[config.mk]
export PLATFORM = ihp-sg13g2
export DESIGN_NAME = aesl_deadlock_stall_detector
export DESIGN_NICKNAME = d
export VERILOG_FILES = /design/src/rtl/aesl_deadlock_pkg.sv /design/src/rtl/aesl_deadlock_prio_enc.sv /design/src/rtl/aesl_deadlock_stall_detector.sv
export SDC_FILE = /design/constraint.sdc
export NUM_CORES = 1
export LEC_CHECK = 0
export BUFFER_PORTS_ARGS = -buffer_cell sg13g2_buf_4
export CELL_PAD_IN_SITES_DETAIL_PLACEMENT = 1
export CELL_PAD_IN_SITES_GLOBAL_PLACEMENT = 1
export CORE_MARGIN = 20
export CORE_UTILIZATION = 41
export DETAILED_ROUTE_END_ITERATION = 8
export HOLD_SLACK_MARGIN = 0.03
export PLACE_DENSITY_LB_ADDON = 0.1
export SLEW_MARGIN = 40
export SYNTH_ARGS = -nofsm -noshare
export SYNTH_HDL_FRONTEND = slang
export SYNTH_HIERARCHICAL = 1
export SYNTH_SLANG_ARGS = --single-unit
export TNS_END_PERCENT = 20
[constraint.sdc]
create_clock -name clock -period 1.4 [get_ports clock]
set_input_delay 0.07 -clock clock [delete_from_list [all_inputs] [get_ports clock]]
set_output_delay 0.07 -clock clock [all_outputs]
set_load 0.005 [all_outputs]
[src/rtl/aesl_deadlock_pkg.sv]
// Shared types and helpers for the per-kernel deadlock stall detector.
package aesl_deadlock_pkg;

    typedef enum logic [1:0] {
        RUN     = 2'd0,
        SUSPECT = 2'd1,
        BLOCKED = 2'd2
    } dl_state_t;

    // Index width for an n-wide vector, never narrower than one bit.
    function automatic int unsigned idx_w(input int unsigned n);
        return (n > 1) ? $clog2(n) : 1;
    endfunction

endpackage

[src/rtl/aesl_deadlock_prio_enc.sv]
// Combinational priority encoder: reports the lowest set bit of vec and whether any bit is set.
module aesl_deadlock_prio_enc
    import aesl_deadlock_pkg::*;
#(
    parameter int unsigned N = 2
) (
    input  logic [N-1:0]          vec,
    output logic [idx_w(N)-1:0]   idx,
    output logic                  vld
);

    localparam int unsigned IW = idx_w(N);

    // Scan from the top so the lowest set bit is the last assignment.
    always_comb begin
        idx = '0;
        vld = |vec;
        for (int i = int'(N) - 1; i >= 0; i--) begin
            if (vec[i]) begin
                idx = IW'(i);
            end
        end
    end

endmodule

[src/rtl/aesl_deadlock_stall_detector.sv]
// Per-kernel deadlock detector: flags a sticky block once the stall pattern stops changing
// for STALL_CYCLES consecutive cycles and snapshots the pattern seen at detection.
module aesl_deadlock_stall_detector
    import aesl_deadlock_pkg::*;
#(
    parameter int unsigned N_AXIS       = 2,
    parameter int unsigned N_INST       = 1,
    parameter int unsigned STALL_CYCLES = 1000,
    parameter int unsigned CNT_W        = 16
) (
    input  logic                        clock,
    input  logic                        reset,
    input  logic [N_AXIS-1:0]           axis_block_sigs,
    input  logic [N_INST-1:0]           inst_idle_sigs,
    input  logic [N_INST-1:0]           inst_block_sigs,
    input  logic                        clear,
    output logic                        block,
    output logic [CNT_W-1:0]            stall_cnt,
    output logic [N_AXIS-1:0]           axis_snap,
    output logic [N_INST-1:0]           inst_snap,
    output logic [idx_w(N_AXIS)-1:0]    first_axis_idx,
    output logic                        first_axis_vld
);

    localparam int unsigned       SIG_W     = N_AXIS + N_INST;
    localparam int unsigned       IDX_W     = idx_w(N_AXIS);
    localparam longint unsigned   CNT_CAP   = (64'd1 << CNT_W) - 64'd1;
    localparam logic [CNT_W-1:0]  CNT_MAX   = '1;
    localparam logic [CNT_W-1:0]  STALL_LIM = CNT_W'(STALL_CYCLES);

    if (CNT_CAP < 64'(STALL_CYCLES)) begin : g_cnt_w_check
        $error("CNT_W too narrow to count to STALL_CYCLES");
    end

    dl_state_t            state_q, state_d;
    logic [SIG_W-1:0]     sig, prev_sig_q, prev_sig_d;
    logic [CNT_W-1:0]     cnt_q, cnt_d, cnt_inc;
    logic                 block_q, block_d;
    logic [N_AXIS-1:0]    axis_snap_q, axis_snap_d;
    logic [N_INST-1:0]    inst_snap_q, inst_snap_d;
    logic [IDX_W-1:0]     idx_q, idx_d, enc_idx;
    logic                 vld_q, vld_d, enc_vld;
    logic                 all_idle, stall_now, same_sig, enter_blocked;

    // A fully idle kernel has finished rather than deadlocked.
    assign sig       = {inst_block_sigs, axis_block_sigs};
    assign all_idle  = &inst_idle_sigs;
    assign stall_now = (|sig) & ~all_idle;
    assign same_sig  = (sig == prev_sig_q);
    assign cnt_inc   = cnt_q + CNT_W'(1);

    aesl_deadlock_prio_enc #(
        .N (N_AXIS)
    ) u_prio_enc (
        .vec (axis_block_sigs),
        .idx (enc_idx),
        .vld (enc_vld)
    );

    always_ff @(posedge clock or negedge reset) begin
        if (!reset) begin
            state_q <= RUN;
        end else begin
            state_q <= state_d;
        end
    end

    always_comb begin
        state_d = state_q;
        if (clear) begin
            state_d = RUN;
        end else begin
            unique case (state_q)
                RUN: begin
                    if (stall_now) begin
                        state_d = (STALL_CYCLES == 1) ? BLOCKED : SUSPECT;
                    end
                end
                SUSPECT: begin
                    if (!stall_now) begin
                        state_d = RUN;
                    end else if (same_sig && (cnt_inc == STALL_LIM)) begin
                        state_d = BLOCKED;
                    end
                end
                BLOCKED: state_d = BLOCKED;
                default: state_d = RUN;
            endcase
        end
    end

    assign enter_blocked = (state_d == BLOCKED) && (state_q != BLOCKED);

    always_comb begin
        prev_sig_d  = prev_sig_q;
        cnt_d       = cnt_q;
        block_d     = block_q;
        axis_snap_d = axis_snap_q;
        inst_snap_d = inst_snap_q;
        idx_d       = idx_q;
        vld_d       = vld_q;
        if (clear) begin
            prev_sig_d  = '0;
            cnt_d       = '0;
            block_d     = 1'b0;
            axis_snap_d = '0;
            inst_snap_d = '0;
            idx_d       = '0;
            vld_d       = 1'b0;
        end else begin
            unique case (state_q)
                RUN: begin
                    if (stall_now) begin
                        cnt_d      = CNT_W'(1);
                        prev_sig_d = sig;
                    end else begin
                        cnt_d = '0;
                    end
                end
                SUSPECT: begin
                    if (!stall_now) begin
                        cnt_d = '0;
                    end else if (!same_sig) begin
                        // A shifting pattern is progress: restart the run on the new pattern.
                        cnt_d      = CNT_W'(1);
                        prev_sig_d = sig;
                    end else begin
                        cnt_d = cnt_inc;
                    end
                end
                BLOCKED: begin
                    if (stall_now && (cnt_q != CNT_MAX)) begin
                        cnt_d = cnt_inc;
                    end
                end
                default: cnt_d = '0;
            endcase
            if (enter_blocked) begin
                block_d     = 1'b1;
                axis_snap_d = axis_block_sigs;
                inst_snap_d = inst_block_sigs;
                idx_d       = enc_idx;
                vld_d       = enc_vld;
            end
        end
    end

    always_ff @(posedge clock or negedge reset) begin
        if (!reset) begin
            prev_sig_q  <= '0;
            cnt_q       <= '0;
            block_q     <= 1'b0;
            axis_snap_q <= '0;
            inst_snap_q <= '0;
            idx_q       <= '0;
            vld_q       <= 1'b0;
        end else begin
            prev_sig_q  <= prev_sig_d;
            cnt_q       <= cnt_d;
            block_q     <= block_d;
            axis_snap_q <= axis_snap_d;
            inst_snap_q <= inst_snap_d;
            idx_q       <= idx_d;
            vld_q       <= vld_d;
        end
    end

    assign block          = block_q;
    assign stall_cnt      = cnt_q;
    assign axis_snap      = axis_snap_q;
    assign inst_snap      = inst_snap_q;
    assign first_axis_idx = idx_q;
    assign first_axis_vld = vld_q;

endmodule

==> impl_metrics.csv <==
group,metric,value,unit
sta,period_needed,1.32,ns
floorplanning,core,0.00659,mm^2
setup_path,required,1.46,ns
place,io_buffers,28,
clock_tree,cts_made_buffers,5,
route,wl,6.72,mm
cells_and_area,n_antenna_cell,0,
floorplanning,io_pins,29,
sta,hold_viol_final,0,
pwr,leakage,184,nW
setup_path,rr_startpoint,"stall_cnt[6]$_DFFE_PN0P_",
synthesis,netlist_area,0.00287,mm^2
sta,clock_skew,0.00516,ns
global_routing,grt_pass1_vias,1644,
sta,maxSlewViolCount,0,
setup_path,rr_worst_depth,6,
synthesis,yosysSeqAreaShare,46.1,%
floorplanning,rows,21,
setup_path,cp.arrival,1.38,ns
place,place_congestion,0.529,
setup_path,start_kind,"primary input",
global_routing,grt_pass1_wl,10.7,mm
synthesis,yosysTopAreaCellShare,46.1,%
clock_tree,ctsRootBufferMaster,"buf_4",
global_routing,grt_max_degree,9,
route,drt_iter0_drc,107,
sta,setup_viol_count_final,0,
sta,drv_fanout,0,
sta,max_freq,0.758,GHz
setup_path,rr_endpoint,"stall_cnt[2]$_DFFE_PN0P_",
place,placed_area,0.00335,mm^2
route,dr_total_vias,1603,
route,drc,0,
setup_path,slowest_delay,0.37,ns
setup_path,r2r_setup_slack,0.11,ns
outcome,run_status,"completed",
setup_path,cp_cell_sequence,"dlygate4sd3_1 -> buf_4 -> or4_1 -> o21ai_1 -> buf_2 -> buf_2 -> a22oi_1 -> o21ai_1",
cells_and_area,layout.cells.most_common,"buf_4",
place,placed_cells,232,
global_routing,grt_use_total,6.05,%
clock_tree,cts_tree,"done",
setup_path,critPathKind,"primary input to register",
route,vias_per_cell,6.52,
route,routedWlPerCell,27.3,um
floorplanning,die_h,124,um
cells_and_area,final_nets,254,
sta,setup_ws,0.0801,ns
synthesis,syn_nets,196,
setup_path,crit_slowest_cell,"dlygate4sd3_1",
route,wl_metal4,220,um
floorplanning,die_w,124,um
sta,fin_crit_sh,94.3,%
global_routing,antenna_found_initial,0,
synthesis,ys_types,30,
route,first_pass_iters,4,
sta,maxSlewHeadroom,88.8,%
clock_tree,clk_latency,0.20,ns
floorplanning,design.die.area,0.0153,mm^2
setup_path,end_kind,"register",
clock_tree,clkTransAtPathRegs,0.05,ns
clock_tree,clockBufferDepth,2,
synthesis,ys_ff_latch,27,
place,dp_hpwl,5.31,mm
sta,rsz0062_at_grt,"false",
sta,hold_ws,0.0603,ns
clock_tree,clock-sinks,27,
sta,setup_tns,0,ns
synthesis,synth_top_area_cell,"dfrbpq_1",
cells_and_area,finish.utilization,53.6,%
pwr,totalPowerFinal,1.41,mW
synthesis,synth_warnings,4,
setup_path,startpoint,"clear",
cells_and_area,final_area,0.00353,mm^2
cells_and_area,instances_no_fill,246,
synthesis,synth_area_per_cell,15.2,um^2
route,drt-metal2-wl,3.85,mm
pwr,peakVddDrop,0.00211,V
floorplanning,taps,0,
cells_and_area,final_cell_mix,"buf_4, buf_1, dfrbpq_1",
setup_path,endpoint,"stall_cnt[5]$_DFFE_PN0P_",
flow_run,cap_viol_max_count,0,
clock_tree,h-tree-depth,2,
global_routing,grt-ovfl-total,0,
route,drt.antenna.violating_nets,0,
cells_and_area,syn_to_final_growth,23.2,%
synthesis,ys_top_cells_by_area,"dfrbpq_1, nand3_1, nand4_1",
floorplanning,initial_core_util,43.5,%
sta,worst_slew_pin_slew,0.281,ns
synthesis,synthCells,189,
setup_path,critPathMaxFanout,8,
route,wl_metal3,2.66,mm
worst_hold_path,hold_path_class,"primary input to register",
place,pre_cts_slack,0.0343,ns
cells_and_area,drive_above_1_share,20.7,%
pwr,power_density,400,mW/mm^2
[cell families after synthesis]
logic type | after synthesis | synth area share [%]
compound gates | 35 | 12.2
xor+xnor | 4 | 2.02
buf+inv | 26 | 7.46
flops | 27 | 46.1
mux | 1 | 0.633
simple gates | 96 | 31.6
[registers in the layout, indices dropped and copies added, names as in the netlist]
signal / count
state_q: 2
first_axis_vld: 1
prev_sig_q: 3
first_axis_idx: 1
stall_cnt: 16
axis_snap: 2
block: 1
inst_snap: 1
[layer usage]
metal   share of wire (%)  up-vias  track usage, %
Metal4                3.3        0          0.0612
Metal1                  -      813               -
Metal5                  0        -               0
Metal3                 39       42            8.73
Metal2                 57      748            16.4
[worst min path at each step]
| stage | start | to | slack (ns) | cells after the start |
|---|---|---|---|---|
| after floorplan | reset | axis_snap[0]$_DFFE_PN0P_ | 0.17 | 0 |
| after global placement | clear | prev_sig_q[2]$_DFFE_PN0P_ | 0.22 | 2 |
| after detailed placement | clear | prev_sig_q[1]$_DFFE_PN0P_ | 0.23 | 2 |
| after CTS | inst_block_sigs | prev_sig_q[2]$_DFFE_PN0P_ | 0.06 | 3 |
| after global routing | reset | stall_cnt[7]$_DFFE_PN0P_ | 0.06 | 1 |
| final | inst_block_sigs | prev_sig_q[2]$_DFFE_PN0P_ | 0.06 | 3 |
[final cells by class]
class                      count  area, um^2
clock buffer                   5        72.6
clock inverter                 1        5.44
fill                         468        3060
inverter                      15        81.6
multi-input combinational    136        1340
sequential                    27        1330
timing repair buffer          62         699
[cell usage after synthesis]
master    instances
nor2b_1           2
buf_2             3
nand4_1          12
and4_1            2
or4_1             1
a221oi_1          2
nand3_1          18
xor2_1            1
dfrbpq_1         27
nor4_1            4
or2_1             6
and2_1            3
and3_2            1
o21ai_1          13
mux2_1            1
xnor2_1           3
inv_1            15
nand2_1          15
nor2_1           14
buf_4             2
buf_8             2
nor4_2            1
or3_1             2
nand2b_1          6
nand3b_1          3
and4_2            1
nor3_1            5
a22oi_1          12
a21oi_1           8
buf_1             4
[critical path: cells and delay by family]
kind	cells	cell delay (ns)
AOI/OAI and AO/OA	3	0.32
buffers and inverters	4	0.76
and+or+nand+nor	1	0.25
[where the power goes]
group	total (mW)	internal (mW)	switching (mW)
sequential	1.05	1.05	0.00434
combinational	0.0661	0.0281	0.0380
clock	0.295	0.134	0.160
total	1.41	1.21	0.203
[what timing repair did]
item                                   CTS  global route
hold buffers                             1             0
gates resized for setup                  0             9
setup endpoints to repair                0            19
endpoints found under the hold margin    2             0
setup buffers                            0             7
No activity file was read; power rests on OpenSTA's default activity.
